<file path="config.mk">
export PLATFORM = ihp-sg13g2
export DESIGN_NAME = an_rx_lv_sched
export DESIGN_NICKNAME = d
export VERILOG_FILES = /design/src/rtl/an_rx_pkg.sv /design/src/rtl/an_rx_hyst_deb.sv /design/src/rtl/an_rx_lv_sched.sv
export SDC_FILE = /design/constraint.sdc
export NUM_CORES = 1
export LEC_CHECK = 0
export ABC_AREA = 1
export ABC_CLOCK_PERIOD_IN_PS = 2100
export BUFFER_PORTS_ARGS = -buffer_cell sg13g2_buf_2
export CAP_MARGIN = 40
export CORE_MARGIN = 20
export CORE_UTILIZATION = 46
export CTS_CLUSTER_DIAMETER = 60
export CTS_CLUSTER_SIZE = 6
export DETAILED_ROUTE_END_ITERATION = 8
export PLACE_DENSITY = 0.67
export SETUP_SLACK_MARGIN = 0.4
export SYNTH_ARGS = -nofsm -noshare
export SYNTH_HDL_FRONTEND = slang
export SYNTH_SLANG_ARGS = --single-unit
</file>
<file path="constraint.sdc">
create_clock -name CK_i -period 2.1 [get_ports CK_i]
set_input_delay 0 -clock CK_i [delete_from_list [all_inputs] [get_ports CK_i]]
set_output_delay 0 -clock CK_i [all_outputs]
set_load 0.02 [all_outputs]
</file>
<file path="src/rtl/an_rx_pkg.sv">
// an_rx_pkg: shared FSM encoding, default widths and width helper for the AN_RX level path
package an_rx_pkg;
  localparam int C_LV_W_DEF = 12;
  typedef enum logic [1:0] {S_IDLE, S_WAIT, S_ACC, S_DECIDE} state_t;
  function automatic int log2c(input longint v);
    int r;
    r = 0;
    while ((longint'(1) << r) < v) r++;
    return r < 1 ? 1 : r;
  endfunction
endpackage

</file>
<file path="src/rtl/an_rx_hyst_deb.sv">
// an_rx_hyst_deb: hysteretic threshold compare with debounce, updated once per averaged level
module an_rx_hyst_deb #(
  parameter int W     = 12,
  parameter int C_DEB = 3
)(
  input  logic         clk,
  input  logic         rst,
  input  logic         clr,
  input  logic         stb,
  input  logic [W-1:0] avg,
  input  logic [W-1:0] th_on,
  input  logic [W-1:0] th_off,
  output logic         det
);
  logic [3:0] deb;
  logic [4:0] deb_inc;
  logic       qual, hit;
  always_comb begin
    qual    = det ? (avg < th_off) : (avg >= th_on);
    deb_inc = {1'b0, deb} + 5'd1;
    hit     = qual && deb_inc == 5'(C_DEB);
  end
  always_ff @(posedge clk) begin
    if (rst || clr) begin
      deb <= '0;
      det <= 1'b0;
    end else if (stb) begin
      deb <= (hit || !qual) ? '0 : deb_inc[3:0];
      if (hit) det <= !det;
    end
  end
endmodule

</file>
<file path="src/rtl/an_rx_lv_sched.sv">
// an_rx_lv_sched: periodic level-detector scheduler with timeout, averaging and debounced tone decision
module an_rx_lv_sched
  import an_rx_pkg::*;
#(
  parameter int C_LV_W     = C_LV_W_DEF,
  parameter int C_AVG_LOG2 = 2,
  parameter int C_PERIOD   = 48000,
  parameter int C_TIMEOUT  = 96000,
  parameter int C_DEB      = 3
)(
  input  logic              CK_i,
  input  logic              SRST_i,
  input  logic              EN_i,
  input  logic              DONE_i,
  input  logic [C_LV_W-1:0] LVs_i,
  input  logic [C_LV_W-1:0] TH_ON_i,
  input  logic [C_LV_W-1:0] TH_OFF_i,
  output logic              START_o,
  output logic [C_LV_W-1:0] AVGs_o,
  output logic              AVG_VLD_o,
  output logic              DET_o,
  output logic              TMO_o,
  output logic              BUSY_o
);
  localparam int N     = 1 << C_AVG_LOG2;
  localparam int SUM_W = C_LV_W + C_AVG_LOG2;
  localparam int P_W   = log2c(C_PERIOD);
  localparam int T_W   = log2c(C_TIMEOUT);
  localparam int C_W   = C_AVG_LOG2 + 1;
  state_t            state, nxt;
  logic [P_W-1:0]    pcnt;
  logic [T_W-1:0]    tcnt;
  logic [C_W-1:0]    cnt;
  logic [SUM_W-1:0]  sum, sum_add;
  logic [C_LV_W-1:0] smp;
  logic              tick, last, tmo_hit, timeout, dec_stb;
  always_comb begin
    tick    = EN_i && pcnt == P_W'(C_PERIOD - 1);
    last    = cnt == C_W'(N - 1);
    tmo_hit = tcnt == T_W'(C_TIMEOUT - 1);
    timeout = state == S_WAIT && !DONE_i && tmo_hit;
    dec_stb = EN_i && state == S_ACC && last;
    sum_add = sum + SUM_W'(smp);
    nxt = !EN_i              ? S_IDLE :
          state == S_IDLE    ? (tick ? S_WAIT : S_IDLE) :
          state == S_WAIT    ? (DONE_i ? S_ACC : tmo_hit ? S_IDLE : S_WAIT) :
          state == S_ACC     ? (last ? S_DECIDE : S_IDLE) :
                               S_IDLE;
    BUSY_o = state != S_IDLE;
  end
  always_ff @(posedge CK_i) begin
    state <= SRST_i ? S_IDLE : nxt;
  end
  // The average is latched on the final accumulate edge so it is visible during DECIDE
  always_ff @(posedge CK_i) begin
    if (SRST_i) AVGs_o <= '0;
    else if (dec_stb) AVGs_o <= C_LV_W'(sum_add >> C_AVG_LOG2);
  end
  always_ff @(posedge CK_i) begin
    if (SRST_i || !EN_i) begin
      pcnt      <= '0;
      tcnt      <= '0;
      sum       <= '0;
      cnt       <= '0;
      smp       <= '0;
      START_o   <= 1'b0;
      AVG_VLD_o <= 1'b0;
      TMO_o     <= 1'b0;
    end else begin
      pcnt      <= tick ? '0 : pcnt + P_W'(1);
      tcnt      <= state == S_WAIT ? tcnt + T_W'(1) : '0;
      START_o   <= state == S_IDLE && tick;
      AVG_VLD_o <= dec_stb;
      if (state == S_WAIT && DONE_i) smp <= LVs_i;
      if (timeout) begin
        TMO_o <= 1'b1;
        sum   <= '0;
        cnt   <= '0;
      end
      if (state == S_ACC) begin
        sum <= last ? '0 : sum_add;
        cnt <= last ? '0 : cnt + C_W'(1);
      end
    end
  end
  an_rx_hyst_deb #(.W(C_LV_W), .C_DEB(C_DEB)) u_hyst (
    .clk    (CK_i),
    .rst    (SRST_i),
    .clr    (!EN_i),
    .stb    (dec_stb),
    .avg    (C_LV_W'(sum_add >> C_AVG_LOG2)),
    .th_on  (TH_ON_i),
    .th_off (TH_OFF_i),
    .det    (DET_o)
  );
endmodule
</file>
Word level (Yosys, flattened, before mapping)
Index checks and enable logic that the tools add are counted.
{"block": "totals", "reg_bits": 84}
{"block": "op_classes", "addsub": 5, "order_cmp": 2, "eq_ne": 6, "muxes": 15, "n_bitwise": 2, "reduce_logical": 21}
{"op": "two-way mux 14 bit", "count": 3}
{"op": "adder 17 x 1 -> 17 bit (second input constant)", "count": 1}
{"op": "== test 17 bit (second input constant)", "count": 1}
{"op": "adder 16 x 1 -> 16 bit (second input constant)", "count": 1}
{"op": "== test 16 bit (second input constant)", "count": 1}
{"op": "adder 14 x 12 -> 14 bit", "count": 1}
{"op": ">= comparator 12 bit", "count": 1}
{"op": "< comparator 12 bit", "count": 1}
{"op": "two-way mux 2 bit", "count": 5}
{"op": "two-way mux 3 bit", "count": 3}
{"op": "logical AND 1 bit", "count": 8}
{"op": "OR reduction 2 bit", "count": 3}
{"op": "adder 4 x 1 -> 5 bit (second input constant)", "count": 1}
{"op": "== test 5 x 2 -> 1 bit (second input constant)", "count": 1}
{"op": "logical NOT 1 bit", "count": 4}
{"op": "two-way mux 4 bit", "count": 1}
{"op": "nonzero test 2 bit", "count": 2}
{"op": "adder 3 x 1 -> 3 bit (second input constant)", "count": 1}
{"op": "== test 3 x 2 -> 1 bit (second input constant)", "count": 1}
{"op": "two-way mux 1 bit", "count": 3}
{"op": "== test 2 x 1 -> 1 bit (second input constant)", "count": 1}
{"op": "== test 2 bit (second input constant)", "count": 1}
{"op": "logical NOT 2 bit", "count": 1}
{"op": "logical OR 1 bit", "count": 2}
{"op": "other kinds (2)", "count": 3}

Depth between registers and ports, before layout
Gate-level depths: netlist of the first run.
{"block": "depth", "word_depth": 6, "depth_mapped": 30}

By module
From an unflattened synthesis of the first run, not the netlist that was laid out.
{"block": "hier_totals", "cells_unflattened": 592, "area_unflattened_um2": 8318.7}
{"mod": "an_rx_lv_sched", "n_inst": 1, "cells_per_inst": 454, "area_per_inst_um2": 6985.4, "seq_area_each_um2": 3870.1}
{"mod": "an_rx_hyst_deb", "n_inst": 1, "cells_per_inst": 138, "area_per_inst_um2": 1333.2, "seq_area_each_um2": 244.9}

Least setup slack after synthesis of the first run
OpenSTA, ideal clock, no wires.
{"block": "synth_timing", "kind": "reg2reg", "from": "register sum[0]", "to": "register u_hyst.det", "arrival_ps": 1756, "path_slack_ps": 226, "stages_incl_launch_ff": 25, "period_less_slack_ps": 1874, "path_cell_list": "dfrbpq_1 -> nand2_2 -> o21ai_1 -> nand2_2 -> nand2_2 -> nand2_2 -> nand2_2 -> nand2_2 -> nand3_1 -> nand3_1 -> nand3_1 -> nand3_1 -> nand2b_2 -> nand2_2 -> xnor2_1 -> nor2_1 -> a21oi_1 -> nand2_2 -> nand2_2 -> nand2_2 -> nand2_2 -> nand2_2 -> nand2_2 -> nand2_2 -> nor2b_2"}
{"block": "synth_between", "elab_chain_len": 5, "word_cells_on_any_way": 6}
{"item": "from (decl)", "line_no": "an_rx_lv_sched.sv:34", "text": "logic [SUM_W-1:0] sum, sum_add;"}
{"item": "from (signal assigned)", "line_no": "an_rx_lv_sched.sv:81", "text": "sum <= last ? '0 : sum_add;"}
{"item": "adder 14 x 12 -> 14 bit (*)", "line_no": "an_rx_lv_sched.sv:43", "text": "sum_add = sum + SUM_W'(smp);"}
{"item": ">= comparator 12 bit / < comparator 12 bit (equally long branches)", "line_no": "an_rx_hyst_deb.sv:19", "text": "qual = det ? (avg < th_off) : (avg >= th_on);"}
{"item": "two-way mux 1 bit (*)", "line_no": "an_rx_hyst_deb.sv:19"}
{"item": "logical AND 1 bit (*)", "line_no": "an_rx_hyst_deb.sv:21", "text": "hit = qual && deb_inc == 5'(C_DEB);"}
{"item": "AND reduction 2 bit (no line) (*)"}
{"item": "to (signal assigned)", "line_no": "an_rx_hyst_deb.sv:29", "text": "if (hit) det <= !det;"}
{"item": "to (decl)", "line_no": "an_rx_hyst_deb.sv:13", "text": "output logic det"}
Every way passes the cells marked *; elsewhere a longest branch is shown, timed or not.
A chain may end at the register's enable or synchronous reset.

Worst setup path after layout of the first run
{"block": "layout_timing", "from": "register sum[1]", "to": "register sum[8]"}
{"block": "layout_between", "elab_chain_len": 3}
{"item": "adder 14 x 12 -> 14 bit", "line_no": "an_rx_lv_sched.sv:43"}
{"item": "two-way mux 14 bit", "line_no": "an_rx_lv_sched.sv:81"}
{"item": "two-way mux 14 bit", "line_no": "an_rx_lv_sched.sv:80", "text": "if (state == S_ACC) begin"}
No other way between the ends.

==> results of run 1 <==
power breakdown:
group,switching [µW],internal [µW]
clock network,441,592
registers,0.761,2160
logic,56.9,46.1
total,499,2800
sequential cells by signal, summed over array words and instances (netlist names):
signal,flops
state,2
sum,14
u_hyst.det,1
AVG_VLD_o,1
tcnt,17
u_hyst.deb,4
pcnt,16
START_o,1
TMO_o,1
cnt,3
smp,12
AVGs_o,12
synthesized netlist by cell type (5+ instances only):
library cell | number | share of area (%)
nand2b_1 | 11 | 1.2
xnor2_1 | 7 | 1.2
nand2_2 | 27 | 3.6
dfrbpq_1 | 84 | 50
nor2b_1 | 7 | 0.77
nand2_1 | 107 | 9.4
nor2_1 | 72 | 6.4
inv_2 | 15 | 1.3
o21ai_1 | 33 | 3.6
buf_1 | 13 | 1.1
a21oi_1 | 53 | 5.8
nand3_1 | 26 | 2.9
xor2_1 | 5 | 0.88
inv_1 | 68 | 4.5
nor3_1 | 34 | 3.7
worst max-delay path, cell delays in order (launching register included):
cell and delay (ps):
dfrbpq_2 200, nor2_2 60, o21ai_1 100, nand2_2 40
nand2_2 60, nand2_2 40, nand2_2 60, nand2_2 50
nand3_1 110, nand3_1 90, nand3_1 100, nand3_1 60
buf_4 100, buf_1 60, buf_1 70, buf_1 70
buf_1 60, buf_1 60, buf_1 70, buf_1 60
buf_1 60, buf_1 70, buf_1 70, buf_1 70
nand3_1 100, a21oi_1 90
how the worst max path moves through the flow:
stage	startpoint	endpoint	slack, ps	cells past startpoint
floorplan	sum[0]$_SDFFE_PP0P_	u_hyst.det$_SDFFE_PP0P_	240	24
global placement	sum[0]$_SDFFE_PP0P_	u_hyst.deb[3]$_SDFFE_PP0P_	100	25
detailed placement	sum[0]$_SDFFE_PP0P_	u_hyst.det$_SDFFE_PP0P_	30	26
CTS	smp[0]$_SDFFE_PP0P_	u_hyst.det$_SDFFE_PP0P_	80	24
global route	sum[1]$_SDFFE_PP0P_	sum[8]$_SDFFE_PP0P_	-170	25
finish	sum[1]$_SDFFE_PP0P_	sum[8]$_SDFFE_PP0P_	-2	25
metrics by stage:
stage | TNS, ps | instances | util, % | hold slack [ps] | setup slack [ps]
detailed placement | 0 | 732 | 54.8 | 224 | 30.2
global placement | 0 | 732 | 54.8 | 207 | 98.8
CTS | 0 | 807 | 60.5 | 35.0 | 79.9
finish | -1.81 | 874 | 64.8 | 55.4 | -1.81
floorplan | 0 | 669 | - | 129 | 242
global route | -585 | 874 | 64.8 | 36.6 | -172
what timing repair did:
item,in CTS,in global routing
endpoints found under the setup margin,16,39
hold endpoints to repair,22,0
pin swaps,9,21
gates cloned,0,0
setup buffers,30,67
hold buffers,16,0
gates resized for setup,10,69
final cells by class:
cell class	count	area [µm²]
timing repair buffer	190	1650
fill	926	6040
multi-input combinational	404	3760
inverter	83	503
sequential	84	4130
clock inverter	12	65.3
clock buffer	17	392
tie	84	610
logic make-up (layout without fill, tap and decap cells):
group                     count (synthesis)  after routing  share of synthesized area (%)
xor gates and xnor gates                 12             12                           2.12
DFF                                      84             84                           50.0
AOI/OAI and AO/OA                        93             93                           10.5
and+or+nand+nor                         299            299                           30.1
other                                     1             84                         0.0882
buffers and inverters                    97            302                           7.15
layer usage:
layer | GRT usage, % | wire [µm] | vias up
Metal5 | 0 | 0 | -
Metal3 | 10.1 | 6380 | 103
Metal1 | - | - | 2412
Metal2 | 18.0 | 9610 | 1913
Metal4 | 0 | 577 | 0
==> run summary, run 1 <==
The flow ran to the end, but the final reports show violations. The checks that failed: max-fanout violations, negative setup slack. After detailed routing, the average wire length per cell comes to 19.0 µm.

At the end of the flow, the number of nets in the layout was between 900 and 1000. After synthesis the netlist holds a flip-flop and latch count of between 80 and 90. In this run the cell area of the synthesized design comes to 0.00823 mm². The worst min-delay path endpoint is u_hyst.deb[0]$_SDFFE_PP0P_. The depth of the worst register-to-register path came out at 25. The measured slew at the worst slew-check pin came out at about 400 ps. The share of cells above drive strength 1 came out at about a quarter.

Setup violations remaining at the end of the flow were counted as 1. Before antenna repair, the detailed router went through 4 iterations. Setup repair after global routing could not meet its margin everywhere. The number of pins exceeding their max-slew limit in the final report came to 0. The clock tree root buffer cell is buf_4.

The kind of end point of the critical path is a flip-flop. The critical path is of the reg -> reg type. The flow inserted 0 tap cells. Wires add up to around 17 mm. The worst register-to-register path ends at sum[8]$_SDFFE_PP0P_.

The most common library cell in the layout ignoring fill and taps is buf_1. The worst hold path begins at TH_ON_i[11]. Counting every instance in the synthesized netlist gives about 590. The worst register-to-register path begins at sum[1]$_SDFFE_PP0P_. The prevailing post-synth register cell is dfrbpq_1. The clock-pin transition on the worst setup and hold timing paths is 40 ps.

The required time reported for the critical path endpoint came out at between 2000 and 2500 ps. The class of the tightest hold or removal check is in -> reg. The number of antenna violations at the first check in global routing is 0. The placeable core region came out at around 0.017 mm². Total power for the finished layout comes to roughly 3300 µW. The later pin in the worst-skew pair is clocked with a latency of roughly 340 ps.

The antenna cell count came out at 0. Once detail routing completed, the nets flagged for antenna violations numbered 0. The static leakage came out at around 0.43 µW. The number of synthesis warnings is 1. The via count of the first global-routing pass came out at between 4000 and 5000. The total clock buffers created by CTS is 17.

The H-tree was split into 4 levels. The number of library cell types mapped by synthesis came out at 25. The detailed-route via count came out at ~4400. The number of max-cap violations is 0. The final critical-path setup slack is -1.81 ps.

The area of the die is approximately 0.030 mm². The number of DRC violations after detailed-routing iteration 0 came out at roughly 170. In this run the count of I/O pins placed on the die edge is 57.

In this run the core area contains 34 standard-cell rows. The number of max-fanout violations in the final report is 1. The maximum fanout along the worst path came out at 3. The final number of hold-violating endpoints was 0. Summing all placed instances gives a cell area of between 0.009 and 0.01 mm². The share of the clock period used by the worst path is 100%. The arrival time of the worst setup path came out at ~2300 ps.

Clock skew on the completed layout was measured at roughly 4.2 ps. The total overflow left after global routing is 0. The worst hold path was traced through 6 stages. The number of buffers on the longest clock path is 2. The die height came out at roughly 170 µm. The top cell types in the final layout, fill and taps aside, are buf_1 (110), tiehi (84), dfrbpq_1 (74).

TritonCTS built the clock tree. The worst pin sits at a relative slew slack of between 80% and 90%. The DRC violation count after routing came out at 0. The chip width is between 150 and 200 µm.

The routability congestion estimate from global placement is between 0.5 and 0.6. After detailed routing, the number of vias per cell comes to about 5.1. The cell area after layout is between 0.01 and 0.015 mm².

Once the floorplan was initialized, standard cells occupied between 40% and 50% of the core. The first-pass GRT wire length is approximately 24 mm. The launching element type of the critical path is a flip-flop. The relative area change from synthesis to final layout came out at 35.0%.

The register-to-register path setup slack came out at -2 ps. The smallest clock period supported by the final layout is computed as between 2000 and 2500 ps. The sequential-to-total area share from yosys stat came out at around 50%. The total global-route track usage is 6.79%. The peak clock frequency supported by timing is between 0.4 and 0.5 GHz. The port buffer count came out at 56.

The power per cell area came out at approximately 300 mW/mm². The worst voltage drop across the vdd grid is ~5 mV. The detailed placer's ending HPWL is 11.5 mm. The tree built by TritonCTS fans out to 84 sinks. The mean cell area of the mapped netlist came out at about 14 µm². The pin count of the biggest net entering global routing came out at 17.
Note: power is estimated with default switching activity, not from simulation.
==> run 2: changes to the inputs <==
- ABC_AREA: 1 -> unset
- PLACE_DENSITY: 0.67 -> 0.66
==> run 2 against run 1 <==
Net effect: the flow still finishes with violations (max-fanout violations, negative setup slack); utilization fell by 0.48 points; cell area rose by 12%; critical path depth fell by 9; register-to-register slack got worse by 20 ps; power rose by 21%; wire length rose by 12%; synthesized cell count rose by 7.2%; clock-buffer cell count rose by 3; clock skew rose by 11 ps; sequential power barely moved; sequential share of layout area fell by 3.9 points; clock power rose by 66%; critical path type unchanged; critical endpoint is now u_hyst.det$_SDFFE_PP0P_; highest routed layer unchanged.
==> run summary, run 2 <==
Status: finished, violations left (unchanged). Violations in the final reports: max-fanout violations, negative setup slack (unchanged). The detailed placer's ending HPWL came out at 14.0 mm (was 11.5 mm). The via count of the first global-routing pass is 4998 (was 4070).

The static leakage is 0.500 µW (was 0.429 µW). The maximum fanout along the worst path is 7 (was 3). The total global-route track usage is 7.56% (was 6.79%). The kind of end point of the critical path is a flip-flop (unchanged). The worst voltage drop across the vdd grid is 3.83 mV (was 5.12 mV). The highest signal layer in the routed design is Metal4 (unchanged). The final core utilization is 64.3% (was 64.8%). The clock-pin transition on the worst setup and hold timing paths came out at 30 ps (was 40 ps).

The clock tree from TritonCTS is done (unchanged). Cell types with the largest area share after synthesis: dfrbpq_1 (44%), nor2_1 (9.3%), xnor2_1 (5.1%), nand2_1 (4.8%), a21oi_1 (3.4%) (was dfrbpq_1 (50%), nand2_1 (9.4%), nor2_1 (6.4%), a21oi_1 (5.8%), inv_1 (4.5%)). The number of antenna violations at the first check in global routing came out at 0 (unchanged). The clock network fraction of design power is 42.9% (was 31.3%). Commonest cells after routing, fill and taps aside: nor2_1 (112), buf_1 (107), buf_2 (87) (was buf_1 (110), tiehi (84), dfrbpq_1 (74)).

The power share of the sequential group came out at 54.5% (was 65.6%). The share of the clock period used by the worst path was 101% (was 100%). The pin count of the biggest net entering global routing was 17 (unchanged).

The most common library cell in the layout ignoring fill and taps was nor2_1 (was buf_1). The power per cell area came out at 320 mW/mm² (was 297 mW/mm²). The switching power share of the total is 14.9% (was 15.1%). The cell-internal power is 3390 µW (was 2800 µW). The antenna cell count is 0 (unchanged). The area of the mapped netlist was 0.00932 mm² (was 0.00823 mm²). The TritonCTS sink count was 84 (unchanged). The class of the most critical setup path is reg -> reg (unchanged). The number of DRC violations after detailed-routing iteration 0 came to 267 (was 166).

Walking the worst path, the cells encountered are buf_4, nand3_1, nand3_1, nor4_2, nor3_2, buf_2, a21oi_2, a22oi_1, nand4_1, buf_2, nand3_1, nor4_2, or4_1, buf_2, nand3_1, a221oi_1. The clock latency of the later-clocked register in the worst-skew pair is 300 ps (was 340 ps). The total clock buffers created by CTS is 17 (unchanged). The global-route congestion overflow total came to 0 (unchanged).

Leading registers by flop count: tcnt x17, pcnt x16, sum x14 (unchanged). The ratio of routed vias to standard cells was 5.46 (was 5.07). The fraction of synthesized cell area taken by the top area cell type was 44.2% (was 50.0%). The share of cells above drive strength 1 came out at 17.4% (was 23.9%). The largest family of logic cells by synthesized area is simple AND/OR/NAND/NOR gates (unchanged). The launching element type of the critical path is a flip-flop (unchanged). The largest incremental delay on the critical path came out at 210 ps (was 200 ps). The normalized max-slew margin came to 85.8% (was 84.1%). The mean cell area of the mapped netlist was 14.8 µm² (was 14.0 µm²). The clock tree root buffer cell is buf_8 (was buf_4).

The number of flip-flops and latches in the synthesized netlist is 84 (unchanged). The number of buffers on the longest clock path is 2 (unchanged). The number of H-tree branching levels came out at 4 (unchanged). The placeable core region is 0.0193 mm² (was 0.0171 mm²). The most instantiated library cell after synthesis was nor2_1 (was nand2_1). The xor-xnor portion of the synthesized cell area came out at 8.41% (was 2.12%). The total power of the final layout is 3980 µW (was 3300 µW).

The count of final setup violators came out at 4 (was 1). The flip-flop count of the largest register after layout came out at 17 (unchanged). The I/O pin count is 57 (unchanged). The fraction of the mapped netlist area in simple logic gates is 28.5% (was 30.1%).

The number of well taps is 0 (unchanged). The slowest cell on the critical path is dfrbpq_2 (unchanged). The Metal2 wire length is 10.6 mm (was 9.61 mm). The number of max-fanout violations in the final report came out at 1 (unchanged). The relative area change from synthesis to final layout is 33.4% (was 35.0%). The DRC violation count after routing is 0 (unchanged). The detailed-route via count came out at 5020 (was 4428). The final cell count without fillers came out at 920 (was 874). The final critical-path setup slack came out at -20.3 ps (was -1.81 ps). The required time reported for the critical path endpoint came to 2250 ps (was 2310 ps). The share of power burned in combinational logic was 2.6% (was 3.1%). The minimum clock period after layout is 2120 ps (was 2100 ps). The buffering stage count on the worst path with inverters included came out at 4 (was 12). The number of pins exceeding their max-slew limit in the final report came out at 0 (unchanged). Unrepaired setup endpoints after global routing: yes (unchanged). The port buffer count came out at 56 (unchanged). The detailed-route wire length per cell is 20.2 µm (was 19.0 µm).

The multiplexer share of the synthesized area was 0.214% (was 0%). The net switching power is 595 µW (was 499 µW). The number of max-cap violations came out at 0 (unchanged). The chip width came out at 182 µm (was 174 µm).

The worst clock skew is 14.9 ps (was 4.22 ps). The arrival time of the worst setup path came to 2270 ps (was 2310 ps). The amount of wire on Metal4 after detailed routing came out at 691 µm (was 577 µm). The final number of hold-violating endpoints is 0 (unchanged). The number of cells after detailed placement came out at 800 (was 732). The compound-gate portion of the synthesized area came out at 12.2% (was 10.5%).

The worst setup slack after placement is -108 ps (was 30.2 ps). The number of detailed-routing iterations run before antenna repair is 5 (was 4). The post-layout net count is 947 (was 904). Commonest cells post-synth: nor2_1 (120), dfrbpq_1 (84), nand2_1 (62) (was nand2_1 (107), dfrbpq_1 (84), nor2_1 (72)). The number of synthesis warnings came out at 1 (unchanged). The class of the tightest hold or removal check is in -> reg (unchanged). The measured slew at the worst slew-check pin is 356 ps (was 398 ps).

The cell family with the largest share of critical-path delay is simple AND/OR/NAND/NOR gates (was buffers and inverters). The register name with the most flops is tcnt (unchanged). The routed wire length is 18.6 mm (was 16.6 mm). The synthesized instance count came out at 628 (was 586). The number of library cell types mapped by synthesis was 36 (was 25).

The total length of routed Metal3 wires is 7.33 mm (was 6.38 mm). The die height came out at 182 µm (was 174 µm). The critical path's most frequent cell is nand3_1 (was buf_1). The routability congestion estimate from global placement is 0.506 (was 0.554).

The remaining antenna violation count is 0 (unchanged). The library cell occupying the most area in the post-synthesis netlist was dfrbpq_1 (unchanged). The first-pass GRT wire length is 29.7 mm (was 24.1 mm). The starting utilization of the core area is 48.2% (was 48.0%).

The floorplan row count came out at 36 (was 34). The area of the die is 0.0332 mm² (was 0.0302 mm²). The peak clock frequency supported by timing came out at 0.472 GHz (was 0.476 GHz). The prevailing post-synth register cell is dfrbpq_1 (unchanged). The post-route setup TNS came to -48.9 ps (was -1.81 ps). The sequential-to-total area share from yosys stat came out at 44.2% (was 50.0%).
-- run 2: cell count changes after synthesis, sizes merged, moves of 10 or more --
cell,previous run,this run
nand2,134,64
inv,83,34
nor2,76,120
xnor2,7,33
buf,14,35
a21oi,56,38
a22oi,4,21
xor2,5,21
and2,0,14
a221oi,0,13
nand2b,13,3
-- run 2: power by group through the flow --
stage / Combinational [µW] / Clock [µW] / Sequential (µW)
floorplan: 43.3 / 0 / 2190
global placement: 81.0 / 0 / 2190
detailed placement: 82.0 / 0 / 2190
CTS: 99.4 / 1740 / 2170
global route: 115 / 1810 / 2170
finish: 103 / 1710 / 2170
-- run 2: final timing paths --
kind,from,to,slack (ps),cells past startpoint
worst min-delay path,EN_i,pcnt[5]$_SDFF_PP0_,10,3
worst max-delay path,sum[2]$_SDFFE_PP0P_,u_hyst.det$_SDFFE_PP0P_,-20,16
worst min register to register,pcnt[0]$_SDFF_PP0_,pcnt[0]$_SDFF_PP0_,300,1
worst max register to register,sum[2]$_SDFFE_PP0P_,u_hyst.det$_SDFFE_PP0P_,-20,16
-- run 2: per-layer routing --
layer,global-route usage (%),vias to the layer above
Metal5,0,-
Metal1,-,2681
Metal4,0.189,0
Metal2,20.3,2211
Metal3,10.9,128
-- run 2: logic make-up after synthesis --
logic type	after synthesis
xor+xnor	54
mux	1
simple gates	311
buf+inv	69
other cells	1
flops	84
compound gates	108
-- run 2: area by class of cell --
type,count,area (µm²)
inverter,34,191
fill,1016,6900
tie,84,610
multi-input combinational,474,4710
timing repair buffer,212,1950
clock inverter,12,65.3
sequential,84,4140
clock buffer,20,771
-- run 2: metrics by stage --
step	hold WS (ps)	cell area [µm²]
2_1_floorplan	102	9930
3_3_place_gp	173	10500
3_5_place_dp	177	10500
4_1_cts	6.75	12000
5_1_grt	5.33	12400
6_report	11.6	12400
-- run 2: worst register-to-register path: stages (launching register included) --
cell      delay [ps]
dfrbpq_2         210
buf_4             90
nand3_1           40
nand3_1          120
nor4_2           180
nor3_2           110
buf_2            110
a21oi_2          140
a22oi_1           90
nand4_1           60
buf_2            100
nand3_1          100
nor4_2           150
or4_1            140
buf_2             90
nand3_1           80
a221oi_1         180
-- run 2: timing repair --
item / in CTS / in global routing
gates resized for setup: 22 / 49
pin swaps: 35 / 35
hold endpoints to repair: 17 / 0
hold buffers: 14 / 0
endpoints found under the setup margin: 26 / 36
setup buffers: 48 / 26
